<file path="src/rtl/cpu_defs_pkg.sv">
// Shared definitions for the Mini SRC control unit: widths, FSM steps,
// opcode encodings, instruction classes and the control-word layout.
package cpu_defs_pkg;

    localparam int OPW  = 5;
    localparam int ALUW = 5;

    typedef enum logic [3:0] {
        T0, T1, T2, T3, T4, T5, T6, T7, HALT
    } state_t;

    localparam logic [OPW-1:0] OP_LD   = 5'b00000;
    localparam logic [OPW-1:0] OP_LDI  = 5'b00001;
    localparam logic [OPW-1:0] OP_ST   = 5'b00010;
    localparam logic [OPW-1:0] OP_ADD  = 5'b00011;
    localparam logic [OPW-1:0] OP_BR   = 5'b00100;
    localparam logic [OPW-1:0] OP_SUB  = 5'b00101;
    localparam logic [OPW-1:0] OP_AND  = 5'b00110;
    localparam logic [OPW-1:0] OP_OR   = 5'b00111;
    localparam logic [OPW-1:0] OP_SHR  = 5'b01000;
    localparam logic [OPW-1:0] OP_SHL  = 5'b01001;
    localparam logic [OPW-1:0] OP_ADDI = 5'b01010;
    localparam logic [OPW-1:0] OP_ANDI = 5'b01011;
    localparam logic [OPW-1:0] OP_ORI  = 5'b01100;
    localparam logic [OPW-1:0] OP_MUL  = 5'b01101;
    localparam logic [OPW-1:0] OP_DIV  = 5'b01110;
    localparam logic [OPW-1:0] OP_JR   = 5'b01111;
    localparam logic [OPW-1:0] OP_MFHI = 5'b10000;
    localparam logic [OPW-1:0] OP_MFLO = 5'b10001;
    localparam logic [OPW-1:0] OP_NOP  = 5'b11000;
    localparam logic [OPW-1:0] OP_HALT = 5'b11001;

    // One-hot instruction class; nop also covers every undefined opcode.
    typedef struct packed {
        logic r_alu;
        logic i_alu;
        logic ldi;
        logic ld;
        logic st;
        logic br;
        logic jr;
        logic mfhi;
        logic mflo;
        logic muldiv;
        logic halt;
        logic nop;
    } iclass_t;

    // Registered DataPath control word (alu_op kept separately).
    typedef struct packed {
        logic pc_out;
        logic mar_in;
        logic inc_pc;
        logic pc_in;
        logic mdr_in;
        logic mdr_out;
        logic ir_in;
        logic y_in;
        logic z_in;
        logic zlow_out;
        logic zhigh_out;
        logic gra;
        logic grb;
        logic grc;
        logic r_in;
        logic r_out;
        logic ba_out;
        logic c_out;
        logic hi_in;
        logic hi_out;
        logic lo_in;
        logic lo_out;
        logic con_in;
        logic md_read;
        logic ram_read;
        logic ram_write;
    } ctrl_t;

endpackage

</file>
<file path="src/rtl/control_unit_opcode_decoder.sv">
// Combinational opcode -> instruction class decoder.
// CONTROL_UNIT_MULDIV_EN: when defined, mul/div decode to their own class;
// otherwise they decode as nop.
module opcode_decoder
    import cpu_defs_pkg::*;
(
    input  logic [OPW-1:0] opcode,
    output iclass_t        iclass
);

    // Map each opcode to exactly one class bit.
    always_comb begin
        iclass = '0;
        case (opcode)
            OP_ADD, OP_SUB, OP_AND, OP_OR, OP_SHR, OP_SHL: iclass.r_alu = 1'b1;
            OP_ADDI, OP_ANDI, OP_ORI:                      iclass.i_alu = 1'b1;
            OP_LDI:                                        iclass.ldi   = 1'b1;
            OP_LD:                                         iclass.ld    = 1'b1;
            OP_ST:                                         iclass.st    = 1'b1;
            OP_BR:                                         iclass.br    = 1'b1;
            OP_JR:                                         iclass.jr    = 1'b1;
            OP_MFHI:                                       iclass.mfhi  = 1'b1;
            OP_MFLO:                                       iclass.mflo  = 1'b1;
            OP_HALT:                                       iclass.halt  = 1'b1;
`ifdef CONTROL_UNIT_MULDIV_EN
            OP_MUL, OP_DIV:                                iclass.muldiv = 1'b1;
`else
            OP_MUL, OP_DIV:                                iclass.nop    = 1'b1;
`endif
            default:                                       iclass.nop   = 1'b1;
        endcase
    end

endmodule

</file>
<file path="src/rtl/control_unit.sv">
// Hardwired Mini SRC control FSM: fetch T0-T2, class-specific T3-T7, HALT.
// Control outputs are registered from the next step, so they line up with
// the current step. mul/div sequencing depends on CONTROL_UNIT_MULDIV_EN
// (see opcode_decoder).
module control_unit
    import cpu_defs_pkg::*;
(
    input  logic            clock,
    input  logic            clear,
    input  logic [31:0]     instruction,
    input  logic            CON,
    input  logic            stop,
    output logic            run,
    output logic            PCout,
    output logic            MARin,
    output logic            IncPC,
    output logic            PCin,
    output logic            MDRin,
    output logic            MDRout,
    output logic            IRin,
    output logic            Yin,
    output logic            Zin,
    output logic            Zlowout,
    output logic            Zhighout,
    output logic            Gra,
    output logic            Grb,
    output logic            Grc,
    output logic            Rin,
    output logic            Rout,
    output logic            BAout,
    output logic            Cout,
    output logic            HIin,
    output logic            HIout,
    output logic            LOin,
    output logic            LOout,
    output logic            CONin,
    output logic            MD_read,
    output logic            ram_read,
    output logic            ram_write,
    output logic [ALUW-1:0] alu_op
);

    logic [OPW-1:0]  opcode;
    logic            unused_ir;
    iclass_t         cls;
    state_t          state, state_nxt;
    logic            primed;
    logic            stop_pend;
    logic            stop_req;
    state_t          boundary;
    ctrl_t           ctrl_q, ctrl_nxt;
    logic [ALUW-1:0] alu_q, alu_nxt;
    logic            run_q;
    logic            br_t6_q, br_t6_nxt;

    assign opcode    = instruction[31:27];
    assign unused_ir = ^instruction[26:0];

    opcode_decoder u_decoder (
        .opcode (opcode),
        .iclass (cls)
    );

    assign stop_req = stop | stop_pend;
    assign boundary = stop_req ? HALT : T0;

    // Next step: advance through T-steps, leaving at the class's last step.
    always_comb begin
        state_nxt = state;
        case (state)
            T0:      state_nxt = T1;
            T1:      state_nxt = T2;
            T2:      state_nxt = cls.halt ? HALT : (cls.nop ? boundary : T3);
            T3:      state_nxt = (cls.jr | cls.mfhi | cls.mflo) ? boundary : T4;
            T4:      state_nxt = T5;
            T5:      state_nxt = (cls.r_alu | cls.i_alu | cls.ldi) ? boundary : T6;
            T6:      state_nxt = (cls.br | cls.muldiv) ? boundary : T7;
            T7:      state_nxt = boundary;
            HALT:    state_nxt = HALT;
            default: state_nxt = T0;
        endcase
        // Reset leaves outputs cleared while sitting in T0; hold T0 for one
        // more edge so the first fetch still drives its T0 strobes.
        if (!primed) state_nxt = T0;
    end

    // Control word for the step being entered.
    always_comb begin
        ctrl_nxt  = '0;
        alu_nxt   = '0;
        br_t6_nxt = 1'b0;
        case (state_nxt)
            T0: begin
                ctrl_nxt.pc_out = 1'b1; ctrl_nxt.mar_in = 1'b1;
                ctrl_nxt.inc_pc = 1'b1; ctrl_nxt.z_in   = 1'b1;
                alu_nxt = OP_ADD;
            end
            T1: begin
                ctrl_nxt.zlow_out = 1'b1; ctrl_nxt.pc_in   = 1'b1;
                ctrl_nxt.ram_read = 1'b1; ctrl_nxt.md_read = 1'b1;
                ctrl_nxt.mdr_in   = 1'b1;
            end
            T2: begin
                ctrl_nxt.mdr_out = 1'b1; ctrl_nxt.ir_in = 1'b1;
            end
            T3: begin
                if (cls.r_alu | cls.i_alu) begin
                    ctrl_nxt.grb = 1'b1; ctrl_nxt.r_out = 1'b1; ctrl_nxt.y_in = 1'b1;
                end
                if (cls.ldi | cls.ld | cls.st) begin
                    ctrl_nxt.grb = 1'b1; ctrl_nxt.ba_out = 1'b1; ctrl_nxt.y_in = 1'b1;
                end
                if (cls.br) begin
                    ctrl_nxt.gra = 1'b1; ctrl_nxt.r_out = 1'b1; ctrl_nxt.con_in = 1'b1;
                end
                if (cls.jr) begin
                    ctrl_nxt.gra = 1'b1; ctrl_nxt.r_out = 1'b1; ctrl_nxt.pc_in = 1'b1;
                end
                if (cls.mfhi) begin
                    ctrl_nxt.hi_out = 1'b1; ctrl_nxt.gra = 1'b1; ctrl_nxt.r_in = 1'b1;
                end
                if (cls.mflo) begin
                    ctrl_nxt.lo_out = 1'b1; ctrl_nxt.gra = 1'b1; ctrl_nxt.r_in = 1'b1;
                end
                if (cls.muldiv) begin
                    ctrl_nxt.gra = 1'b1; ctrl_nxt.r_out = 1'b1; ctrl_nxt.y_in = 1'b1;
                end
            end
            T4: begin
                if (cls.r_alu) begin
                    ctrl_nxt.grc = 1'b1; ctrl_nxt.r_out = 1'b1; ctrl_nxt.z_in = 1'b1;
                    alu_nxt = ALUW'(opcode);
                end
                if (cls.i_alu) begin
                    ctrl_nxt.c_out = 1'b1; ctrl_nxt.z_in = 1'b1;
                    alu_nxt = ALUW'(opcode);
                end
                if (cls.ldi | cls.ld | cls.st) begin
                    ctrl_nxt.c_out = 1'b1; ctrl_nxt.z_in = 1'b1;
                    alu_nxt = OP_ADD;
                end
                if (cls.br) begin
                    ctrl_nxt.pc_out = 1'b1; ctrl_nxt.y_in = 1'b1;
                end
                if (cls.muldiv) begin
                    ctrl_nxt.grb = 1'b1; ctrl_nxt.r_out = 1'b1; ctrl_nxt.z_in = 1'b1;
                    alu_nxt = ALUW'(opcode);
                end
            end
            T5: begin
                if (cls.r_alu | cls.i_alu | cls.ldi) begin
                    ctrl_nxt.zlow_out = 1'b1; ctrl_nxt.gra = 1'b1; ctrl_nxt.r_in = 1'b1;
                end
                if (cls.ld | cls.st) begin
                    ctrl_nxt.zlow_out = 1'b1; ctrl_nxt.mar_in = 1'b1;
                end
                if (cls.br) begin
                    ctrl_nxt.c_out = 1'b1; ctrl_nxt.z_in = 1'b1;
                    alu_nxt = OP_ADD;
                end
                if (cls.muldiv) begin
                    ctrl_nxt.zlow_out = 1'b1; ctrl_nxt.lo_in = 1'b1;
                end
            end
            T6: begin
                if (cls.ld) begin
                    ctrl_nxt.ram_read = 1'b1; ctrl_nxt.md_read = 1'b1;
                    ctrl_nxt.mdr_in   = 1'b1;
                end
                if (cls.st) begin
                    ctrl_nxt.gra = 1'b1; ctrl_nxt.r_out = 1'b1; ctrl_nxt.mdr_in = 1'b1;
                end
                if (cls.br) begin
                    ctrl_nxt.zlow_out = 1'b1;
                    br_t6_nxt = 1'b1;
                end
                if (cls.muldiv) begin
                    ctrl_nxt.zhigh_out = 1'b1; ctrl_nxt.hi_in = 1'b1;
                end
            end
            T7: begin
                if (cls.ld) begin
                    ctrl_nxt.mdr_out = 1'b1; ctrl_nxt.gra = 1'b1; ctrl_nxt.r_in = 1'b1;
                end
                if (cls.st) ctrl_nxt.ram_write = 1'b1;
            end
            default: ;
        endcase
    end

    // State, stop latch and registered control word; clear aborts everything.
    always_ff @(posedge clock) begin
        if (!clear) begin
            state     <= T0;
            primed    <= 1'b0;
            stop_pend <= 1'b0;
            ctrl_q    <= '0;
            alu_q     <= '0;
            run_q     <= 1'b1;
            br_t6_q   <= 1'b0;
        end else begin
            state     <= state_nxt;
            primed    <= 1'b1;
            stop_pend <= (state_nxt == HALT) ? 1'b0 : (stop_pend | stop);
            ctrl_q    <= ctrl_nxt;
            alu_q     <= alu_nxt;
            run_q     <= (state_nxt != HALT);
            br_t6_q   <= br_t6_nxt;
        end
    end

    assign run       = run_q;
    assign alu_op    = alu_q;
    assign PCout     = ctrl_q.pc_out;
    assign MARin     = ctrl_q.mar_in;
    assign IncPC     = ctrl_q.inc_pc;
    // Branch target load follows CON live during br T6 only.
    assign PCin      = ctrl_q.pc_in | (br_t6_q & CON);
    assign MDRin     = ctrl_q.mdr_in;
    assign MDRout    = ctrl_q.mdr_out;
    assign IRin      = ctrl_q.ir_in;
    assign Yin       = ctrl_q.y_in;
    assign Zin       = ctrl_q.z_in;
    assign Zlowout   = ctrl_q.zlow_out;
    assign Zhighout  = ctrl_q.zhigh_out;
    assign Gra       = ctrl_q.gra;
    assign Grb       = ctrl_q.grb;
    assign Grc       = ctrl_q.grc;
    assign Rin       = ctrl_q.r_in;
    assign Rout      = ctrl_q.r_out;
    assign BAout     = ctrl_q.ba_out;
    assign Cout      = ctrl_q.c_out;
    assign HIin      = ctrl_q.hi_in;
    assign HIout     = ctrl_q.hi_out;
    assign LOin      = ctrl_q.lo_in;
    assign LOout     = ctrl_q.lo_out;
    assign CONin     = ctrl_q.con_in;
    assign MD_read   = ctrl_q.md_read;
    assign ram_read  = ctrl_q.ram_read;
    assign ram_write = ctrl_q.ram_write;

endmodule

</file>
<file path="config.mk">
export PLATFORM = ihp-sg13g2
export DESIGN_NAME = control_unit
export DESIGN_NICKNAME = d
export VERILOG_FILES = /design/src/rtl/cpu_defs_pkg.sv /design/src/rtl/control_unit_opcode_decoder.sv /design/src/rtl/control_unit.sv
export SDC_FILE = /design/constraint.sdc
export NUM_CORES = 1
export LEC_CHECK = 0
export ABC_AREA = 0
export BUFFER_PORTS_ARGS = -buffer_cell sg13g2_buf_2
export CAP_MARGIN = 0
export CORE_MARGIN = 22
export CORE_UTILIZATION = 45
export CTS_CLUSTER_SIZE = 6
export DETAILED_ROUTE_END_ITERATION = 10
export HOLD_SLACK_MARGIN = 0.05
export PLACE_DENSITY = 0.7
export SYNTH_ARGS = -nofsm -noshare
export SYNTH_HDL_FRONTEND = slang
export SYNTH_SLANG_ARGS = --single-unit
</file>
<file path="constraint.sdc">
create_clock -name clock -period 1.7 [get_ports clock]
set_input_delay 0.17 -clock clock [delete_from_list [all_inputs] [get_ports clock]]
set_output_delay 0.17 -clock clock [all_outputs]
set_load 0.05 [all_outputs]
</file>
## Yosys cells after proc, flatten, opt, wreduce, memory -nomap -nowiden

Index checks and enable logic that the tools add are counted.

| word-level totals | value |
|---|---|
| register bits after elaboration | 36 |
| input port bits | 36 |
| output and inout bits | 32 |
| word-level logic and storage cells | 148 |

| cells by class | value |
|---|---|
| equality and inequality tests | 33 |
| muxes and demuxes | 64 |
| bitwise logic cells | 11 |
| reduce and logical (&&, ||, !) cells | 11 |

Operators with widths:

| cell | number |
|---|---|
| $mux W1 | 37 |
| $pmux W4 S9 | 1 |
| $eq A4 B3 Y1 const B | 8 |
| $eq A5 B4 Y1 const B | 6 |
| $mux W4 | 7 |
| $eq A5 B3 Y1 const B | 4 |
| $reduce_or A17 Y1 | 1 |
| $eq A4 B2 Y1 const B | 4 |
| $eq A5 B5 Y1 const B | 3 |
| $mux W5 | 3 |
| $pmux W5 S3 | 1 |
| $pmux W1 S2 | 7 |
| $pmux W1 S3 | 4 |
| $eq A5 B2 Y1 const B | 2 |
| $or A1 B1 Y1 | 9 |
| $eq A4 B1 Y1 const B | 2 |
| $eq A4 B4 Y1 const B | 2 |
| $logic_not A4 Y1 | 2 |
| $reduce_and A2 Y1 | 4 |
| $reduce_or A6 Y1 | 1 |
| $eq A5 B1 Y1 const B | 1 |
| $logic_not A5 Y1 | 1 |
| $mux W2 | 2 |
| $ne A4 B4 Y1 const B | 1 |
| other kinds (6) | 6 |

## Depth between registers and ports, before layout

Gate-level depths: netlist of run 1.

| depth | value |
|---|---|
| depth in word-level cells | 10 |
| mapped depth | 9 |

## Hierarchy

From an unflattened synthesis of run 1, not the netlist that was laid out.

| unflattened totals | value |
|---|---|
| cell total of the unflattened synthesis | 228 |
| area total of the unflattened synthesis | 3619.5 um^2 |

By module, submodules not included:

| module | times used | cells each | area an instance (um^2) |
|---|---|---|---|
| control_unit | 1 | 197 | 3321.9 |
| opcode_decoder | 1 | 31 | 297.5 |

## Least setup slack after synthesis of run 1

No wires, ideal clock.

| path | value |
|---|---|
| path kind | input -> register |
| start | input port instruction[29] |
| end | register ctrl_q (netlist bit Zin) |
| library setup time | 0.125 ns |
| arrival | 1.431 ns |
| path slack | 0.144 ns |
| stages on the path | 8 |
| path through | buf_4 > and2_1 > a221oi_1 > o21ai_1 > a221oi_1 > and4_1 > o21ai_1 > a21oi_1 |

| between the ends | value |
|---|---|
| cells in the longest elaborated chain, start to end | 10 |
| elaborated cells on any way between the ends | 51 |
| classes of those cells | 18 x eq/ne; 22 x mux; 6 x bitwise; 5 x reduce/logical |

RTL lines:

| element | line | RTL |
|---|---|---|
| from (decl) | control_unit.sv:10 | `input logic [31:0] instruction,` |
| $eq A5 B2 Y1 (tied with other cells) | control_unit_opcode_decoder.sv:14 | `case (opcode)` |
| $reduce_or A6 Y1 / $reduce_or A3 Y1 (equally long branches) | control_unit_opcode_decoder.sv:14 |  |
| $mux W1 | control_unit_opcode_decoder.sv:14 |  |
| $or A1 B1 Y1 (2 in series) | control_unit.sv:76 | `T5: state_nxt = (cls.r_alu \| cls.i_alu \| cls.ldi) ? boundary : T6;` |
| $mux W4 | control_unit.sv:76 |  |
| $pmux W4 S9 | control_unit.sv:70 | `case (state)` |
| $mux W4 | control_unit.sv:84 | `if (!primed) state_nxt = T0;` |
| $eq A4 B3 Y1 / $logic_not A4 Y1 (equally long branches) | control_unit.sv:92 | `case (state_nxt)` |
| $pmux W1 S3 * | control_unit.sv:92 |  |
| to (signal assigned) | control_unit.sv:205 | `ctrl_q <= ctrl_nxt;` |
| to (decl) | control_unit.sv:51 | `ctrl_t ctrl_q, ctrl_nxt;` |

Mark *: on every way between the ends. The rest lies on a longest branch, timed or not.
A chain may end at the register's enable or synchronous reset.

## Final worst setup path of run 1

| path | value |
|---|---|
| start | register state[1] |
| end | register ctrl_q (netlist bit Yin) |

| between the ends | value |
|---|---|
| cells in the longest elaborated chain, start to end | 5 |
| elaborated cells on any way between the ends | 14 |
| classes of those cells | 10 x eq/ne; 3 x mux; 1 x reduce/logical |

RTL lines:

| element | line | RTL |
|---|---|---|
| from (decl) | control_unit.sv:46 | `state_t state, state_nxt;` |
| from (signal assigned) | control_unit.sv:202 | `state <= state_nxt;` |
| $eq A4 B4 Y1 (tied with other cells) | control_unit.sv:70 |  |
| $pmux W4 S9 * | control_unit.sv:70 |  |
| $mux W4 * | control_unit.sv:84 |  |
| $eq A4 B3 Y1 / $eq A4 B2 Y1 (equally long branches) | control_unit.sv:92 |  |
| $pmux W1 S2 * | control_unit.sv:92 |  |

Marks and branches as above.

==> results.toml, run 1 <==
[setup_path]
cp_data_arrival_time_ps = 1650
worst_setup_path_start_kind = "flop"
r2r_start = "state[1]$_SDFF_PN0_"
rr_worst_depth = 8
end_kind = "flop"
crit_end = "Yin$_SDFF_PN0_"
cp_data_required_time_ps = 1780
startpoint = "state[1]$_SDFF_PN0_"
cp_max_fo = 7
timing.rr.end = "Yin$_SDFF_PN0_"
path_class = "reg -> reg"
ff2ff_setup_slack_ps = 130

[hold_path]
hold_path_class = "in -> reg"

[clocking]
postCtsSetupBuffers = 0
clock_sinks = 34
holdBufCountCts = 0
clk_pin_slew_ps = 40
cts_buffers = 9
cts-root-buf = "buf_4"
clock_latency_ps = 220
cts_resized = 0
cts_max_level = 3
cts_tree = "done"
clk_path_buf_depth = 2

[sta]
setup_tns_ps = 0
setup_slack_ps = 131.7
timing.fmax_mhz = 637.6
slew_violations = 0
hold_viol = 0
holdWs_ps = 106.3
rsz0062_at_grt = "false"
period_needed_ps = 1568
final.period_utilization_pct = 92.25
finalSetupViolCount = 0
relSlewSlack_pct = 89.35
drv_fanout = 0
fin_skew_ps = 2.802
worst_pin_slew_ps = 267.0

[routing]
drc_errors = 0
first_iter_violations = 118
routed-via-count = 1802
via_per_inst = 5.528
drtAntennaViolNets = 0
wl_mm = 6.850
dr.pass1.iters = 4
wl_per_cell_um = 21.01

[cells_and_area]
stdcell_count = 326
syn2layout_area_growth_pct = 24.47
fin_nets = 358
diodes = 0
final_common_cell = "buf_2"
fillers = 434
stdcell_area_um2 = 4255
drive_above_1_share_pct = 14.72
final_cell_mix = "buf_2, dfrbpq_1, tiehi"
post-route-util_pct = 58.89

[synthesis]
synthDistinctLibCells = 26
synth_area_um2 = 3418
ys_warn_count = 1
synth.avg_cell_area_um2 = 15.06
synth-seq-area-share_pct = 48.73
synth_cells = 227
ys_seq_elements = 34

[die]
io_pins = 68
die_y_um = 131.2
dieArea_um2 = 17200
initial_core_util_pct = 47.31
dieWidth_um = 131.2
taps = 0
core-area_um2 = 7225
core.rowCount = 22

[global_route]
grt-ovfl-total = 0
track_usage_pct = 5.709
grt_pass1_vias = 1767
grt_start_max_net_pins = 9
grt_pass1_wl_mm = 10.95
antenna_found_initial = 0

[power_and_ir_drop]
ir_worst_vdd_mv = 4.115
powerDensity_nw_per_um2 = 391.8
p_leak_nw = 197.7
total_power_mw = 1.667

[outcome]
outcome = "complete, no violations"

[run]
cap_violations = 0

[place]
placed_area_um2 = 4091
place_inst = 311
dp_hpwl_mm = 5.490
numPortBuffers = 36
finalWeightedCongestion = 0.5090
dp_slack_ps = 16.59
critical path, cell delays in order, from the launching register on:
cell and delay (ps):
dfrbpq_1 240, buf_1 130, nand3b_1 90, a221oi_1 110, o21ai_1 160, buf_2 150, a21oi_1 130, nand3_1 260
a22oi_1 160
layout make-up:
| type | count | area (um2) | share of cell area, % |
|---|---|---|---|
| clock buffer | 9 | 130.6 | 3.070 |
| clock inverter | 6 | 32.66 | 0.7676 |
| inverter | 10 | 54.43 | 1.279 |
| multi-input combinational | 167 | 1575 | 37.01 |
| sequential | 34 | 1666 | 39.15 |
| tie | 38 | 275.8 | 6.482 |
| timing repair buffer | 62 | 520.7 | 12.24 |
cells by family (layout without fill, tap and decap cells):
kind of cell           count (synthesis)  in the layout  share of synthesized area (%)
XOR/XNOR                               2              2                         0.8493
buffers and inverters                 24             87                          4.777
other                                  2             38                         0.4247
AND/OR/NAND/NOR                      111            111                          28.61
flip-flops                            34             34                          48.73
AO/OA/AOI/OAI                         54             54                          16.61
cell usage after synthesis:
cell / n / area share, %
or3_1: 2 / 0.74
nand4_1: 4 / 1.3
buf_1: 13 / 2.8
a22oi_1: 5 / 1.6
and4_1: 1 / 0.42
buf_4: 1 / 0.42
nand2_1: 24 / 5.1
or2_1: 8 / 2.1
and3_1: 3 / 1.1
nor2b_1: 8 / 2.1
inv_1: 10 / 1.6
tielo: 1 / 0.21
a21o_1: 7 / 2.6
nand2b_1: 6 / 1.6
o21ai_1: 14 / 3.7
a221oi_1: 8 / 3.4
nor3_1: 9 / 2.4
nor4_1: 7 / 2.2
and2_1: 10 / 2.7
a21oi_1: 20 / 5.3
xnor2_1: 2 / 0.85
nor2_1: 22 / 4.7
dfrbpq_1: 34 / 49
nand3b_1: 3 / 1.1
tiehi: 1 / 0.21
nand3_1: 4 / 1.1
power breakdown:
group,internal (mW),switching [mW],total [mW]
Combinational,0.0537,0.123,0.176
Clock,0.204,0.181,0.385
Sequential,1.10,0.00526,1.11
Total,1.36,0.309,1.67
worst min-delay path by stage:
stage               slack, ps        endpoint  depth (start not counted)  start
floorplan                 200  primed$_DFF_P_                          0  clear
global placement          320  primed$_DFF_P_                          1  clear
detailed placement        320  primed$_DFF_P_                          1  clear
CTS                        90  primed$_DFF_P_                          1  clear
global route               70  primed$_DFF_P_                          1  clear
finish                    110  primed$_DFF_P_                          1  clear
layer usage:
metal   routed length (um)  GRT usage [%]
Metal5                   0              0
Metal3                2854          8.713
Metal2                3764          14.87
Metal4                 231              0
Note: power is estimated with default switching activity, not from simulation.
==> inputs of run 2 (changes only) <==
--- a/config.mk
+++ b/config.mk
@@ -13,7 +13,7 @@
 export CTS_CLUSTER_SIZE = 6
 export DETAILED_ROUTE_END_ITERATION = 10
 export HOLD_SLACK_MARGIN = 0.05
-export PLACE_DENSITY = 0.7
+export PLACE_DENSITY = 0.71
 export SYNTH_ARGS = -nofsm -noshare
 export SYNTH_HDL_FRONTEND = slang
 export SYNTH_SLANG_ARGS = --single-unit
==> run 2 against run 1 <==
Against the previous run:
- core utilization rose by 0.35 points
- sequential share of layout area fell by 0.23 points
- worst setup slack improved by 42 ps
- die area did not move
- register-to-register slack improved by 40 ps
- combinational power barely moved
- clock power barely moved
- clock skew barely moved
- non-clock buffer count rose by 3
- via count fell by 0.11%
- maximum frequency rose by 2.7%
- critical path type unchanged
- critical endpoint is now alu_op[2]$_SDFF_PN0_
==> results.toml, run 2 (same netlist as run 1, synthesis figures left out) <==
[global_route]
grt_pass1_wl_mm = 11.35
grt-ovfl-total = 0
antenna_found_initial = 0
track_usage_pct = 5.918
grt_pass1_vias = 1804
grt_start_max_net_pins = 9

[cells_and_area]
drive_above_1_share_pct = 14.29
final_cell_mix = "buf_2, dfrbpq_1, tiehi"
fin_nets = 361
diodes = 0
stdcell_area_um2 = 4280
stdcell_count = 329
final_common_cell = "buf_2"
syn2layout_area_growth_pct = 25.21

[sta]
fin_skew_ps = 2.986
worst_pin_slew_ps = 279.3
slew_violations = 0
period_needed_ps = 1527
finalSetupViolCount = 0
drv_fanout = 0
hold_viol = 0
timing.fmax_mhz = 655.1
rsz0062_at_grt = "false"
setup_tns_ps = 0
relSlewSlack_pct = 88.86
final.period_utilization_pct = 89.80

[setup_path]
path_class = "reg -> reg"
cp_max_fo = 7
worst_setup_path_start_kind = "flop"
cp_data_arrival_time_ps = 1600
cpPeakStageDelay_ps = 260
cp_cell_sequence = "buf_1 -> nor2b_1 -> o21ai_1 -> o21ai_1 -> nand2_1 -> a21oi_1 -> nand3_1 -> buf_4 -> nor3_1"
cp_common_cell = "o21ai_1"
cpMaxStageDelayCell = "dfrbpq_1"
rr_worst_depth = 9
cp_data_required_time_ps = 1780
end_kind = "flop"

[routing]
dr.pass1.iters = 4
drtAntennaViolNets = 0
via_per_inst = 5.471
wl_mm = 7.073
first_iter_violations = 144
drc_errors = 0
wl_per_cell_um = 21.50
routed-via-count = 1800

[die]
core.rowCount = 22
die_y_um = 131.2
io_pins = 68
dieArea_um2 = 17200
dieWidth_um = 131.2
initial_core_util_pct = 47.31
taps = 0
core-area_um2 = 7225

[clocking]
clock_sinks = 34
clk_path_buf_depth = 2
cts_tree = "done"
holdBufCountCts = 0
cts_max_level = 3
postCtsSetupBuffers = 0
cts_resized = 0
cts_buffers = 9
cts-root-buf = "buf_4"
clk_pin_slew_ps = 40
clock_latency_ps = 220

[hold_path]
whs_path_depth = 1
hold_path_class = "in -> reg"

[power_and_ir_drop]
total_power_mw = 1.671
powerDensity_nw_per_um2 = 390.4
p_leak_nw = 200.1
ir_worst_vdd_mv = 4.086

[place]
finalWeightedCongestion = 0.5051
place_inst = 313
numPortBuffers = 36
dp_hpwl_mm = 5.659
placed_area_um2 = 4102

[outcome]
outcome = "complete, no violations"

[run]
cap_violations = 0
[run 2: cell types whose count changed in the layout (fill, tap and decap cells not counted), sizes merged]
cell	delta
buf	+3
[run 2: metrics by stage]
step	hold WS (ps)	setup WS (ps)	utilization (%)
5_1_grt	79.52	54.55	59.24
2_1_floorplan	202.2	144.5	-
3_5_place_dp	324.1	42.51	56.78
3_3_place_gp	326.0	59.26	56.78
6_report	97.88	173.5	59.24
4_1_cts	85.12	124.5	59.04
[run 2: report_power, final]
part | switching, mW | internal, mW
Combinational | 0.123 | 0.0536
Clock | 0.184 | 0.204
Sequential | 0.00667 | 1.10
Total | 0.313 | 1.36
[run 2: worst paths after layout]
kind | from | to | slack [ps]
max | state[1]$_SDFF_PN0_ | alu_op[2]$_SDFF_PN0_ | 170
min | clear | primed$_DFF_P_ | 100
max reg2reg | state[1]$_SDFF_PN0_ | alu_op[2]$_SDFF_PN0_ | 170
min reg2reg | stop_pend$_SDFF_PP0_ | stop_pend$_SDFF_PP0_ | 410
[run 2: area by class of cell]
class	instances	area, um2
inverter	10	54.43
clock buffer	9	130.6
clock inverter	6	32.66
fill	422	2945
sequential	34	1666
timing repair buffer	65	546.1
tie	38	275.8
multi-input combinational	167	1575
[run 2: worst max-delay path: cells and delay by family, from the launching register on]
kind	cells	cell delay (ps)
buffers and inverters	2	230
flip-flops	1	260
AND/OR/NAND/NOR	4	580
AO/OA/AOI/OAI	3	310
[run 2: layer usage]
layer / part of all wire (%) / vias up / wire [um] / track usage [%]
Metal1: - / 977 / - / -
Metal2: 56 / 780 / 3949 / 15.89
Metal3: 41 / 43 / 2927 / 8.673
Metal4: 2.8 / 0 / 196 / 0
Metal5: 0 / - / 0 / 0
==> inputs of run 3 (changes only) <==
==> constraint.sdc (replaced) <==
create_clock -name clock -period 1.8 [get_ports clock]
set_input_delay 0.18 -clock clock [delete_from_list [all_inputs] [get_ports clock]]
set_output_delay 0.18 -clock clock [all_outputs]
set_load 0.05 [all_outputs]
==> run 3 against run 2 <==
Against the previous run:
- maximum frequency increased by 1.7%
- global-route usage decreased by 0.076 points
- via count fell by 1.3%
- total power decreased by 5.4%
- critical endpoint is now MD_read$_SDFF_PN0_
==> results.toml, run 3 (same netlist as run 1, synthesis figures left out) <==
[setup_path]
cp_data_arrival_time_ps = 1610
ff2ff_setup_slack_ps = 300
cp_data_required_time_ps = 1910
path_class = "reg -> reg"
cp_cell_sequence = "buf_1 -> nor2_1 -> a22oi_1 -> a221oi_1 -> a221oi_1 -> o21ai_1 -> nor4_1 -> a21o_1"
r2r_start = "state[1]$_SDFF_PN0_"
cpMaxStageDelayCell = "nor4_1"
cpPeakStageDelay_ps = 250
end_kind = "flop"
cp_common_cell = "a221oi_1"
startpoint = "state[1]$_SDFF_PN0_"
cp_max_fo = 6
worst_setup_path_start_kind = "flop"

[routing]
wl_per_cell_um = 21.83
wl_mm = 6.986
drtAntennaViolNets = 0
via_per_inst = 5.553
first_iter_violations = 163
dr.pass1.iters = 4
drc_errors = 0
routed-via-count = 1777

[clocking]
clk_path_buf_depth = 2
clock_latency_ps = 230
holdBufCountCts = 0
cts_resized = 0
cts_tree = "done"
clk_pin_slew_ps = 40
cts-root-buf = "buf_4"
postCtsSetupBuffers = 0
cts_buffers = 9
clock_sinks = 34
cts_max_level = 3

[global_route]
antenna_found_initial = 0
grt-ovfl-total = 0
grt_start_max_net_pins = 9
track_usage_pct = 5.842
grt_pass1_wl_mm = 11.07
grt_pass1_vias = 1750

[hold_path]
hold_start = "clear"
hold_path_class = "in -> reg"

[cells_and_area]
fillers = 432
multi_input_area_um2 = 1575
ff_latch_area_um2 = 1666
fin_nets = 352
drive_above_1_share_pct = 14.06
stdcell_count = 320
syn2layout_area_growth_pct = 23.04
final_cell_mix = "buf_2, dfrbpq_1, tiehi"
diodes = 0
final_common_cell = "buf_2"

[place]
dp_slack_ps = 125.4
dp_hpwl_mm = 5.618
finalWeightedCongestion = 0.5048
place_inst = 305
numPortBuffers = 36

[die]
core.rowCount = 22
initial_core_util_pct = 47.31
dieArea_um2 = 17200
dieWidth_um = 131.2
core-area_um2 = 7225
io_pins = 68
die_y_um = 131.2
taps = 0

[power_and_ir_drop]
powerDensity_nw_per_um2 = 375.7
p_sw_uw = 300.2
p_comb_share_pct = 10.4
seq_power_share_pct = 66.1
clock_power_share_pct = 23.5
p_leak_nw = 200.8
ir_worst_vdd_mv = 4.818
internal_power_mw = 1.280
p_sw_share_pct = 19.00

[run]
cap_violations = 0

[sta]
relSlewSlack_pct = 88.16
period_needed_ps = 1501
finalSetupViolCount = 0
drv_fanout = 0
timing.fmax_mhz = 666.1
rsz0062_at_grt = "false"
fin_skew_ps = 4.717
setup_tns_ps = 0
final.period_utilization_pct = 83.41
hold_viol = 0
worst_pin_slew_ps = 296.9
setup_slack_ps = 298.7
slew_violations = 0

[outcome]
outcome = "complete, no violations"
run 3: cell types whose count changed in the layout (fill, tap and decap cells not counted):
cell   change
buf_1      -7
buf_2      -1
buf_4      -1
run 3: final timing paths:
path	to	cells past startpoint
worst max-delay path	MD_read$_SDFF_PN0_	8
worst min register to register	stop_pend$_SDFF_PP0_	2
worst min-delay path	primed$_DFF_P_	1
worst max register to register	MD_read$_SDFF_PN0_	8
run 3: area by class of cell:
class                   count  area share (%)
clock buffers               9           3.106
clock inverters             6          0.7765
inverters                  10           1.294
multi-input cells         167           37.45
flip-flops and latches     34           39.60
tie cells                  38           6.557
repair buffers             56           11.22
run 3: layer usage:
| metal | vias up | GRT usage, % | wire [um] |
|---|---|---|---|
| Metal5 | - | 0 | 0 |
| Metal4 | 0 | 0.2416 | 283 |
| Metal3 | 55 | 8.306 | 2937 |
| Metal2 | 762 | 15.79 | 3764 |
| Metal1 | 960 | - | - |
run 3: worst max-delay path, delay by kind of cell (launching register included):
family | cells | cell delay, ps
buf+inv | 1 | 140
simple gates | 2 | 320
compound gates | 5 | 680
flops | 1 | 240
run 3: power groups by stage:
stage / Sequential [mW] / Combinational [mW] / Clock (mW)
floorplan: 1.08 / 0.0942 / 0
global placement: 1.06 / 0.160 / 0
detailed placement: 1.06 / 0.160 / 0
CTS: 1.04 / 0.161 / 0.385
global route: 1.04 / 0.180 / 0.413
finish: 1.04 / 0.164 / 0.372
run 3: through the flow:
stage	hold slack, ps	power [mW]	utilization, %	instance area (um2)
3_5_place_dp	341.0	1.217	55.95	4042
4_1_cts	88.66	1.591	58.21	4206
2_1_floorplan	212.2	1.172	-	3680
3_3_place_gp	335.7	1.216	55.95	4042
5_1_grt	77.44	1.638	58.21	4206
6_report	100.2	1.580	58.21	4206
